### src/rtl/aes_pkt_scheduler.sv
// Packet-level round-robin arbiter that shares one aes_api core between two sources
// and tags each returning cipher word with its source id and end-of-packet marker.
module aes_pkt_scheduler #(
  parameter int unsigned TAG_DEPTH = 4,
  parameter int unsigned CNT_W     = 8
) (
  input  logic         clk,
  input  logic         rst_n,
  input  logic         s0_valid,
  input  logic         s0_last,
  input  logic [127:0] s0_text,
  input  logic [288:0] s0_bypass,
  output logic         s0_ready,
  input  logic         s1_valid,
  input  logic         s1_last,
  input  logic [127:0] s1_text,
  input  logic [288:0] s1_bypass,
  output logic         s1_ready,
  output logic         aes_new,
  output logic         aes_last,
  output logic [127:0] aes_text,
  output logic [288:0] aes_bypass,
  input  logic         aes_cp_ready,
  output logic         out_valid,
  output logic         out_src,
  output logic         out_last,
  output logic         busy,
  output logic         err
);

  localparam int unsigned AW = (TAG_DEPTH > 1) ? $clog2(TAG_DEPTH) : 1;
  localparam int unsigned CW = AW + 1;
  // A forced-last packet carries one word beyond the CNT_W maximum, so counts get a spare bit
  localparam int unsigned TW = CNT_W + 1;
  localparam logic [CW-1:0]    DEPTH_C = CW'(TAG_DEPTH);
  localparam logic [CNT_W-1:0] WC_MAX  = {CNT_W{1'b1}};

  typedef enum logic {IDLE = 1'b0, PKT = 1'b1} state_t;
  typedef struct packed {
    logic          src;
    logic [TW-1:0] count;
  } tag_t;

  state_t         state, state_next;
  logic           rr_ptr, cur_src, cur_src_next, grant, grant_src;
  logic [CNT_W-1:0] wc;
  logic [TW-1:0]  rc;
  tag_t           tag_mem [TAG_DEPTH];
  tag_t           head;
  logic [AW-1:0]  wr_ptr, rd_ptr;
  logic [CW-1:0]  tag_count, tag_count_next;
  logic           sel_valid, sel_last, acc, wc_full, pkt_end, fifo_empty, pop, spurious, overlong;
  logic [127:0]   sel_text;
  logic [288:0]   sel_bypass;
  logic [1:0]     ready_q;
  logic           busy_q, err_q;

  // Granted-source mux, packet-end detection and return-path tag decode
  always_comb begin
    sel_valid      = cur_src ? s1_valid  : s0_valid;
    sel_last       = cur_src ? s1_last   : s0_last;
    sel_text       = cur_src ? s1_text   : s0_text;
    sel_bypass     = cur_src ? s1_bypass : s0_bypass;
    head           = tag_mem[rd_ptr];
    fifo_empty     = (tag_count == '0);
    acc            = (state == PKT) && sel_valid;
    wc_full        = (wc == WC_MAX);
    pkt_end        = acc && (sel_last || wc_full);
    overlong       = acc && wc_full && !sel_last;
    pop            = aes_cp_ready && !fifo_empty && (TW'(rc + TW'(1)) == head.count);
    spurious       = aes_cp_ready && fifo_empty;
    tag_count_next = tag_count + CW'(pkt_end) - CW'(pop);
    cur_src_next   = grant ? grant_src : cur_src;
  end

  always_ff @(posedge clk or negedge rst_n) begin
    if (!rst_n) state <= IDLE;
    else        state <= state_next;
  end

  // Grant only when the tag FIFO has room, so the packet-end push never overflows
  always_comb begin
    state_next = state;
    grant      = 1'b0;
    grant_src  = rr_ptr;
    case (state)
      IDLE: begin
        if ((tag_count < DEPTH_C) && (s0_valid || s1_valid)) begin
          grant      = 1'b1;
          grant_src  = (s0_valid && s1_valid) ? rr_ptr : s1_valid;
          state_next = PKT;
        end
      end
      PKT: begin
        if (pkt_end) state_next = IDLE;
      end
      default: state_next = IDLE;
    endcase
  end

  always_ff @(posedge clk or negedge rst_n) begin
    if (!rst_n) begin
      cur_src    <= 1'b0;
      rr_ptr     <= 1'b0;
      ready_q    <= 2'b00;
      wc         <= '0;
      rc         <= '0;
      wr_ptr     <= '0;
      rd_ptr     <= '0;
      tag_count  <= '0;
      aes_new    <= 1'b0;
      aes_last   <= 1'b0;
      aes_text   <= '0;
      aes_bypass <= '0;
      busy_q     <= 1'b0;
      err_q      <= 1'b0;
    end else begin
      cur_src   <= cur_src_next;
      ready_q   <= (state_next == PKT) ? (cur_src_next ? 2'b10 : 2'b01) : 2'b00;
      if (grant)    wc <= '0;
      else if (acc) wc <= wc + CNT_W'(1);
      if (pkt_end) begin
        rr_ptr <= ~cur_src;
        wr_ptr <= wr_ptr + AW'(1);
      end
      aes_new  <= acc;
      aes_last <= pkt_end;
      if (acc) begin
        aes_text   <= sel_text;
        aes_bypass <= sel_bypass;
      end
      if (pop) begin
        rc     <= '0;
        rd_ptr <= rd_ptr + AW'(1);
      end else if (aes_cp_ready && !fifo_empty) begin
        rc <= rc + TW'(1);
      end
      tag_count <= tag_count_next;
      busy_q    <= (state_next == PKT) || (tag_count_next != '0);
      err_q     <= err_q || overlong || spurious;
    end
  end

  // Tag storage: {source, word count} per issued packet
  always_ff @(posedge clk or negedge rst_n) begin
    if (!rst_n) begin
      for (int i = 0; i < int'(TAG_DEPTH); i++) tag_mem[i] <= '0;
    end else if (pkt_end) begin
      tag_mem[wr_ptr] <= '{src: cur_src, count: TW'(wc) + TW'(1)};
    end
  end

  assign s0_ready  = ready_q[0];
  assign s1_ready  = ready_q[1];
  assign busy      = busy_q;
  assign err       = err_q;
  assign out_valid = aes_cp_ready;
  assign out_src   = !fifo_empty && head.src;
  assign out_last  = pop;

endmodule

### config.mk
export PLATFORM = ihp-sg13g2
export DESIGN_NAME = aes_pkt_scheduler
export DESIGN_NICKNAME = d
export VERILOG_FILES = /design/src/rtl/aes_pkt_scheduler.sv
export SDC_FILE = /design/constraint.sdc
export NUM_CORES = 1
export LEC_CHECK = 0
export BUFFER_PORTS_ARGS = -buffer_cell sg13g2_buf_4
export CAP_MARGIN = 25
export CORE_MARGIN = 18
export CORE_UTILIZATION = 25
export CTS_CLUSTER_SIZE = 5
export DETAILED_ROUTE_END_ITERATION = 8
export GPL_ROUTABILITY_DRIVEN = 0
export MAX_ROUTING_LAYER = Metal4
export PLACE_DENSITY = 0.53
export SLEW_MARGIN = 20
export SYNTH_ARGS = -nofsm -noshare
export SYNTH_HDL_FRONTEND = slang
export SYNTH_SLANG_ARGS = --single-unit
### constraint.sdc
create_clock -name clk -period 2.53 [get_ports clk]
set_clock_uncertainty 0.2 [all_clocks]
set_input_delay 0.253 -clock clk [delete_from_list [all_inputs] [get_ports clk]]
set_output_delay 0.253 -clock clk [all_outputs]
set_load 0.05 [all_outputs]
==> Word level (Yosys, flattened, before mapping) <==
Index checks and enable logic that the tools add are counted.
{ "word_totals": {"register_bits": 490} }
{ "classes": {"n_mux": 24, "n_lt_le_gt_ge": 4, "bitwise_logic": 4, "eq_ne": 2, "addsub": 7, "reduce_logical": 22} }
{ "op_table": {"columns": ["cell", "count"], "rows": [
  ["two-way mux 289 bit", 1],
  ["two-way mux 128 bit", 1],
  ["bitwise mux 40 bit", 1],
  ["two-way mux 10 bit", 3],
  ["binary-select mux 10 bit (select 2 bit)", 1],
  ["demux 10 bit (select 2 bit)", 1],
  ["two-way mux 9 bit", 2],
  ["two-way mux 8 bit", 2],
  ["logical AND 1 bit", 11],
  ["adder 8 x 1 -> 9 bit (second input constant)", 1],
  ["adder 9 x 1 -> 9 bit (second input constant)", 1],
  ["== test 9 bit", 1],
  ["two-way mux 1 bit", 9],
  ["adder 8 x 1 -> 8 bit (second input constant)", 1],
  ["== test 8 bit (second input constant)", 1],
  [">= comparator 3 bit (second input constant)", 2],
  ["inverter 2 -> 3 bit", 2],
  ["logical OR 1 bit", 5],
  ["adder 2 x 1 -> 2 bit (second input constant)", 2],
  ["two-way mux 2 bit", 2],
  ["nonzero test 2 bit", 2],
  ["adder 3 x 1 -> 3 bit", 1],
  ["logical NOT 3 bit", 1],
  ["< comparator 3 x 1 -> 1 bit (second input constant)", 1],
  ["6 further kinds", 8]
]} }

==> Longest topological paths before layout <==
Gate-level depths: netlist of the first run.
{ "depth": {"word_depth": 9, "mapped_depth": 13, "mapped_depth_nobuf": 8} }

==> Worst setup path before layout of the first run <==
No wires, ideal clock.
{ "synth_path": {"path_type": "register -> register", "start": "register rc[3]", "end": "register tag_count[1]", "path_stages_with_launch": 12, "t_arrival_ns": 1.505, "required_time_ns": 2.206, "period_less_slack_ns": 1.828, "path_buffers": 4, "setup_slack_ns": 0.702, "cell_sequence": "dfrbpq_1 > buf_8 > and4_1 > buf_8 > nand4_1 > buf_4 > or2_1 > a221oi_1 > and4_1 > buf_8 > mux2_2 > xor2_1"} }
{ "synth_via": {"elab_chain_cells": 4} }
{ "synth_rtl": {"columns": ["item", "line_no", "text"], "rows": [
  ["start: declaration", "47", "logic [TW-1:0] rc;"],
  ["start signal: assignment", "136", "rc <= rc + TW'(1);"],
  ["adder 9 x 1 -> 9 bit", "70", "pop = aes_cp_ready && !fifo_empty && (TW'(rc + TW'(1)) == head.count);"],
  ["== test 9 bit", "70", null],
  ["logical AND 1 bit", "70", null],
  ["subtractor 3 x 1 -> 3 bit", "72", "tag_count_next = tag_count + CW'(pkt_end) - CW'(pop);"],
  ["named net tag_count_next[1]", "51", "logic [CW-1:0] tag_count, tag_count_next;"],
  ["end signal: assignment", "138", "tag_count <= tag_count_next;"],
  ["end: declaration", "51", null]
]} }
The timed path passes the listed nets, and every way through them passes these cells.
A chain may end at the register's enable or synchronous reset.

==> Worst setup path after layout of the first run <==
{ "layout_path": {"start": "register rc[0]", "end": "output out_last"} }
{ "layout_via": {"elab_chain_cells": 3} }
{ "layout_rtl": {"columns": ["item", "line_no", "text"], "rows": [
  ["adder 9 x 1 -> 9 bit", "70", null],
  ["== test 9 bit", "70", null],
  ["logical AND 1 bit", "70", null],
  ["end: declaration", "26", "output logic out_last,"]
]} }
Every way passes these cells.

==> results of run 1 <==
## tightest hold or removal path, cell delays in order
cell and delay [ns]:
buf_4 0.06, a21oi_1 0.15, o21ai_1 0.07
## cells in the final DEF (no fill, tap or decap), types with 10 or more instances in the layout
cell type,netlist,final
o21ai_1,479,479
buf_1,188,377
buf_2,29,17
dlygate4sd3_1,0,834
buf_16,0,129
inv_1,17,17
nor3_1,13,13
and2_1,425,425
buf_4,8,1269
a21oi_1,434,434
xnor2_1,17,17
mux4_1,10,10
dfrbpq_1,490,490
nor2_1,16,16
nand2_1,465,465
## worst min-delay path by stage
stage	endpoint	slack (ns)	cells after the start
after floorplan	tag_mem[30]	0.06	2
after global routing	aes_bypass[23]	0.02	4
after global placement	tag_mem[2]	0.07	2
final	aes_text[37]	0.02	3
after detailed placement	aes_bypass[210]	0.08	2
after CTS	aes_text[25]	0.0008	4
## cell type report
type / instances / area, um2 / share of cell area
antenna: 3 / 16.33 / 0.0001987
clock buffer: 129 / 5851 / 0.07121
inverter: 18 / 103.4 / 0.001259
multi-input combinational: 1924 / 17150 / 0.2087
sequential: 490 / 24000 / 0.2921
timing repair buffer: 2502 / 35050 / 0.4265
## layer usage
metal   up-vias  global-route usage  wire length, um
Metal2    14250              0.2930           101100
Metal3      917              0.2025            92560
Metal1    14160                   -                -
Metal4        0            0.004653             7877
Metal5        -                   -                0
## state kept, by name, summed over array words and instances, names as in the netlist, 2 cells and up
register	cells
rd_ptr	2
ready_q	2
wc	8
tag_mem	40
rc	9
tag_count	3
aes_text	128
aes_bypass	289
wr_ptr	2
## cells by family after synthesis
kind of cell              Yosys count  synth area share
DFF                               490            0.5543
and+or+nand+nor                   962            0.1828
xor gates and xnor gates           22          0.007373
muxes                              17           0.01177
AOI/OAI and AO/OA                 923            0.1940
buffers and inverters             256           0.04973
## what timing repair did
item                       CTS  global route
hold endpoints to repair   420            10
hold buffers               826             8
resized for setup            0             1
setup endpoints to repair    0             1
## power groups by stage
| stage | combinational [mW] | clock (mW) | sequential, mW |
|---|---|---|---|
| floorplan | 5.54 | 0 | 21.2 |
| global placement | 18.2 | 0 | 16.7 |
| detailed placement | 18.3 | 0 | 16.7 |
| CTS | 21.7 | 10.5 | 16.7 |
| global route | 23.2 | 10.9 | 17.0 |
| finish | 21.9 | 10.5 | 16.7 |
## stage by stage
stage	instance area (um2)	cells
6_report	82170	5066
5_1_grt	82170	5066
4_1_cts	82020	5055
3_5_place_dp	62680	4100
3_3_place_gp	62680	4100
2_1_floorplan	43310	2670
==> results by group, run 1 <==
Synthesis
  – Area share of the largest cell type after synthesis: 0.5543
  – Post-Synthesis Cell Area: around 0.043 mm2
  – Synthesis-stage register bit count: 490
  – Register area share after synthesis: 0.5543
  – Post-synth top cells: 490 x dfrbpq_1, 479 x o21ai_1, 465 x nand2_1, 434 x a21oi_1, 425 x and2_1
  – Area leader, netlist: dfrbpq_1
  – Cells after Synth: around 2.7k
  – YS warnings: 1
  – Most frequent cell after synthesis: dfrbpq_1
  – Cell variety after synth: 33
  – Mapped Nets: roughly 3.5k
  – Primary FF master, synth: dfrbpq_1
  – Avg Cell Area, Syn: roughly 16 um2
  – Top cells by area, synth: dfrbpq_1 55%, o21ai_1 10%, a21oi_1 9.1%

CTS
  – Clock buffer depth: 3
  – Reg clk slew, reported paths: around 0.02 ns
  – CTS root buffer: buf_16
  – Clk Latency, worst-skew pair: 0.35 ns
  – Postcts setup bufs: 0
  – CTS Sinks: approximately 500
  – Total CTS buffers: approximately 120
  – H-tree depth: 4
  – CTS tree: done

Pwr
  – Comb power frac: 0.447
  – Total leakage power: about 6500 nW
  – Clock Power Share: 0.213
  – Final total power: a little under 50 mW
  – Worst vdd ir: 0.01013 V
  – Net Sw Power: 17.06 mW
  – Pint: approximately 32 mW
  – Pwr dens: 597.6 mW/mm2
  – Sequential share of power: 0.340
  – Switch share: 0.3473

Timing
  – Worst setup margin: around 0.23 ns
  – Tcrit/Tclk final: 0.9078
  – Slew Limit Fails: 0
  – Setup violators final: 0
  – Max-fanout violation count: 1
  – Final TNS setup: 0 ns
  – Worst-margin pin slew: between 0.2 and 0.3 ns
  – Final Hold Violating Endpoints: 0
  – Hold_ws: around 0.023 ns
  – RSZ-0062 raised after global routing: no
  – Slew margin rel.: 0.8833
  – Period minus WS final: about 2.3 ns
  – Max Freq: around 0.44 GHz

Global route
  – First-pass GRT wire length: approximately 270,000 um
  – GRT Total Usage: 0.1694
  – Vias in the first global route: between 30k and 40k
  – Initial antenna violation count: 5
  – GR Overflow Total: 0
  – Largest net degree at the start of global routing: 17

Critical path
  – Critical Path Start: rc[0]
  – Worst path required time: 2.08 ns
  – Crit Path Category: reg2out
  – Max incr delay on CP: about 0.27 ns
  – Critical path capture point type: output port
  – Worst Setup EP: out_last
  – FF-to-FF path depth: 10
  – Levels on crit path: 6
  – Crit-path most repeated cell: and4_1
  – Delay-heaviest family, CP: simple AND/OR/NAND/NOR gates
  – Reg2reg start: cur_src
  – Worst R2R Setup Slack: around 0.28 ns
  – Worst EP arrival: about 1.8 ns
  – Setup crit start kind: flip-flop
  – Crit-path slowest cell: and4_1
  – Crit path max fanout: 7
  – Critical-path cell list: and4_1, nand4_1, or2_1, a221oi_1, and4_1, buf_4
  – Critical path buffer and inverter count: 1
  – RR Endpoint: aes_bypass[198]

Die
  – Die area: approximately 0.20 mm2
  – Starting Density: 0.2529
  – TAP cells: 0
  – Die width: ~450 um
  – Num rows: between 100 and 150
  – Ports: roughly 1.3k
  – Die H: 452.2 um
  – Core box area: around 0.17 mm2

Place
  – # port buffers: roughly 1.3k
  – Final HPWL DP: approximately 170,000 um
  – Dpl ws: roughly 0.42 ns

Final layout
  – Layout net count: just under 6k
  – Finished Core Util: 0.4798
  – Share of layout cells above drive strength 1: 0.2813
  – Fill cell count: ~9.6k
  – Area growth from synthesis to layout: 89.74%

Run status
  – Status: complete, but fails checks
  – Failing checks: fanout limit

Detailed routing
  – Drt total wl: 201,600 um
  – DRC Markers: 0
  – Router iterations before antenna repair: 5
  – WL/cell: around 40 um
  – Antenna Nets Post-Route: 0
  – Vias per cell: between 5 and 6
  – Via count: between 20k and 30k
  – DRT iter0 DRCs: between 2k and 2.5k

Run
  – Max-cap violations: 0

Worst hold path
  – Worst hold path class: in2reg
  – Worst Min Path Start: s0_text[37]
No activity file was read; power rests on OpenSTA's default activity.
==> run 2: changes to the inputs <==
- ABC_AREA: not set -> 1
==> results by group, run 2 <==
Run status
  – Status: complete, but fails checks (unchanged)
  – Failing checks: fanout limit (unchanged)

Timing
  – Period minus WS final: 2.282 ns (was 2.297 ns)
  – Final Hold Violating Endpoints: 0 (unchanged)
  – Setup violators final: 0 (unchanged)
  – Worst setup margin: 0.2477 ns (was 0.2333 ns)
  – Final TNS setup: 0 ns (unchanged)
  – Worst-margin pin slew: 0.3526 ns (was 0.2925 ns)
  – Tcrit/Tclk final: 0.9021 (was 0.9078)
  – Max Freq: 0.4382 GHz (was 0.4354 GHz)
  – Max-fanout violation count: 1 (unchanged)
  – RSZ-0062 raised after global routing: no (unchanged)
  – Slew Limit Fails: 0 (unchanged)
  – Hold_ws: 0.06223 ns (was 0.02324 ns)
  – Slew margin rel.: 0.8594 (was 0.8833)

Detailed routing
  – Drt total wl: 198,700 um (was 201,600 um)
  – Router iterations before antenna repair: 7 (was 5)
  – DRT iter0 DRCs: 1,637 (was 2,075)
  – DRC Markers: 0 (unchanged)
  – Metal3 wire len: 91,300 um (was 92,560 um)
  – WL/cell: 38.72 um (was 39.79 um)
  – Vias per cell: 5.619 (was 5.791)
  – Antenna Nets Post-Route: 0 (unchanged)
  – Wl on Metal2: 99,820 um (was 101,100 um)
  – Routed wire length on Metal4: 7612 um (was 7877 um)
  – Via count: 28.84k (was 29.34k)

Final layout
  – Largest registers: aes_bypass (289), aes_text (128), tag_mem (40) (unchanged)
  – Most common cell after layout, fill and taps aside: buf_4 (unchanged)
  – Fill cell count: 9,828 (was 9,614)
  – Most frequent cells in the layout: 1,272 x buf_4, 874 x o21ai_1, 836 x dlygate4sd3_1 (was 1,269 x buf_4, 834 x dlygate4sd3_1, 490 x dfrbpq_1)
  – Reg with most FFs: aes_bypass (unchanged)
  – Layout net count: 5,952 (was 5,892)
  – Share of layout cells above drive strength 1: 0.2840 (was 0.2813)
  – Area growth from synthesis to layout: 90.43% (was 89.74%)
  – Max FFs per register: 289 (unchanged)

Global route
  – Largest net degree at the start of global routing: 17 (unchanged)
  – Initial antenna violation count: 11 (was 5)
  – First-pass GRT wire length: 268,000 um (was 273,400 um)
  – GRT Total Usage: 0.1669 (was 0.1694)
  – GR Overflow Total: 0 (unchanged)
  – Vias in the first global route: 29.92k (was 30.41k)

Critical path
  – Crit Path Category: reg2out (unchanged)
  – Setup crit start kind: flip-flop (unchanged)
  – Reg2reg start: cur_src (unchanged)
  – Critical Path Start: rc[0] (unchanged)
  – Critical-path cell list: nand3_1, nor3_1, nand4_1, buf_4, nand2_2, nand2_2, nand2_1, nor2b_2, nand2_2, inv_1, buf_4 (was and4_1, nand4_1, or2_1, a221oi_1, and4_1, buf_4)
  – Crit-path slowest cell: dfrbpq_1 (was and4_1)
  – Worst R2R Setup Slack: 0.26 ns (was 0.28 ns)
  – Worst path required time: 2.08 ns (about the same)
  – Crit path max fanout: 5 (was 7)
  – Crit-path most repeated cell: nand2_2 (was and4_1)
  – Worst EP arrival: 1.83 ns (was 1.84 ns)
  – Max incr delay on CP: 0.23 ns (was 0.27 ns)
  – Critical path capture point type: output port (unchanged)

CTS
  – Total CTS buffers: 115 (unchanged)
  – CTS Sinks: 490 (unchanged)
  – Reg clk slew, reported paths: 0.02 ns (about the same)
  – CTS tree: done (unchanged)
  – CTS root buffer: buf_16 (unchanged)
  – Clk Latency, worst-skew pair: 0.35 ns (about the same)
  – H-tree depth: 4 (unchanged)
  – Clock buffer depth: 3 (unchanged)

Die
  – Ports: 1,267 (unchanged)
  – Num rows: 109 (unchanged)
  – Starting Density: 0.2527 (was 0.2529)
  – Core box area: 0.1713 mm2 (unchanged)
  – Die area: 0.2044 mm2 (was 0.2045 mm2)
  – TAP cells: 0 (unchanged)
  – Die width: 452.1 um (was 452.2 um)
  – Die H: 452.1 um (was 452.2 um)

Place
  – # port buffers: 1,266 (unchanged)
  – Final HPWL DP: 165,700 um (was 165,600 um)
  – Dpl ws: 0.2886 ns (was 0.4239 ns)

Synthesis
  – YS warnings: 1 (unchanged)
  – Most frequent cell after synthesis: o21ai_1 (was dfrbpq_1)
  – Primary FF master, synth: dfrbpq_1 (unchanged)
  – Mapped Nets: 3,565 (was 3,511)
  – Cells after Synth: 2,724 (was 2,670)
  – Post-Synthesis Cell Area: 0.04328 mm2 (was 0.04331 mm2)
  – Area share of the largest cell type after synthesis: 0.5546 (was 0.5543)
  – Avg Cell Area, Syn: 15.89 um2 (was 16.22 um2)
  – Register area share after synthesis: 0.5546 (was 0.5543)
  – Post-synth top cells: 874 x o21ai_1, 509 x nand2_1, 490 x dfrbpq_1, 427 x nand2b_1, 196 x buf_1 (was 490 x dfrbpq_1, 479 x o21ai_1, 465 x nand2_1, 434 x a21oi_1, 425 x and2_1)
  – Area leader, netlist: dfrbpq_1 (unchanged)
  – Top cells by area, synth: dfrbpq_1 55%, o21ai_1 18%, nand2b_1 9.0% (was dfrbpq_1 55%, o21ai_1 10%, a21oi_1 9.1%)
  – Synthesis-stage register bit count: 490 (unchanged)
  – Cell variety after synth: 28 (was 33)

Worst hold path
  – Worst hold path class: in2reg (unchanged)
  – Worst Min Path Start: s0_bypass[26] (was s0_text[37])

Run
  – Max-cap violations: 0 (unchanged)

Pwr
  – Worst vdd ir: 0.01690 V (was 0.01013 V)
  – Pwr dens: 611.8 mW/mm2 (was 597.6 mW/mm2)
  – Total leakage power: 6458 nW (was 6506 nW)
==> run 2: cell types whose count changed after synthesis, sizes merged, moves of 23 or more <==
cell    change
a21oi     -415
and2      -423
inv        +30
nand2      +57
nand2b    +421
nand3      +23
o21ai     +395
==> run 2: worst paths after layout <==
kind,end,depth (start not counted)
max,out_last,11
min,aes_bypass[26],4
max reg2reg,aes_bypass[86],10
min reg2reg,aes_bypass[235],2
max in group asynchronous,aes_bypass[178],6
min in group asynchronous,ready_q[1],2
==> run 2: where the power goes <==
group	total [mW]	internal, mW	switching (mW)
registers	17.2	15.7	1.47
logic	22.8	9.58	13.2
clock network	10.4	7.37	3.04
==> run 2: worst max-delay path: cells and delay by family, from the launching register on <==
kind,cells,cell delay (ns)
buf+inv,3,0.37
flops,1,0.23
simple gates,8,0.89
==> run 2: logic make-up (layout without fill, tap and decap cells) <==
| logic type | Yosys count | in the layout | synth area share |
|---|---|---|---|
| compound gates | 895 | 895 | 0.1877 |
| xor+xnor | 15 | 15 | 0.005031 |
| simple gates | 1028 | 1028 | 0.1954 |
| other cells | 0 | 9 | 0 |
| flops | 490 | 490 | 0.5546 |
| buf+inv | 274 | 2673 | 0.04804 |
| mux | 22 | 22 | 0.009223 |
==> run 2: through the flow <==
step	utilization	std cells	area (um2)	power (mW)
after global placement	0.3665	4153	62780	36.45
after global routing	0.4812	5132	82420	52.53
after detailed placement	0.3665	4153	62780	36.52
after floorplan	-	2724	43280	28.11
final	0.4812	5132	82420	50.42
after CTS	0.4806	5120	82310	50.27
==> run 2: final cells by class <==
| type | instances | area [um2] | area share |
|---|---|---|---|
| timing repair buffer | 2496 | 35030 | 0.4251 |
| multi-input combinational | 1960 | 17200 | 0.2087 |
| antenna | 9 | 48.99 | 0.0005944 |
| clock buffer | 129 | 5851 | 0.07100 |
| sequential | 490 | 24000 | 0.2913 |
| inverter | 48 | 277.6 | 0.003368 |
==> run 2: timing repair <==
| action | in CTS | in global routing |
|---|---|---|
| endpoints found under the hold margin | 427 | 0 |
| resized for setup | 2 | 11 |
| pin swaps | 2 | 2 |
| hold buffers | 836 | 0 |
| setup buffers | 2 | 3 |
| setup endpoints to repair | 1 | 92 |
==> run 2: layer usage <==
layer,track usage,part of all wire,vias to the layer above
Metal4,0.005243,0.038,0
Metal2,0.2866,0.50,13840
Metal1,-,-,14290
Metal5,-,0,-
Metal3,0.2008,0.46,708
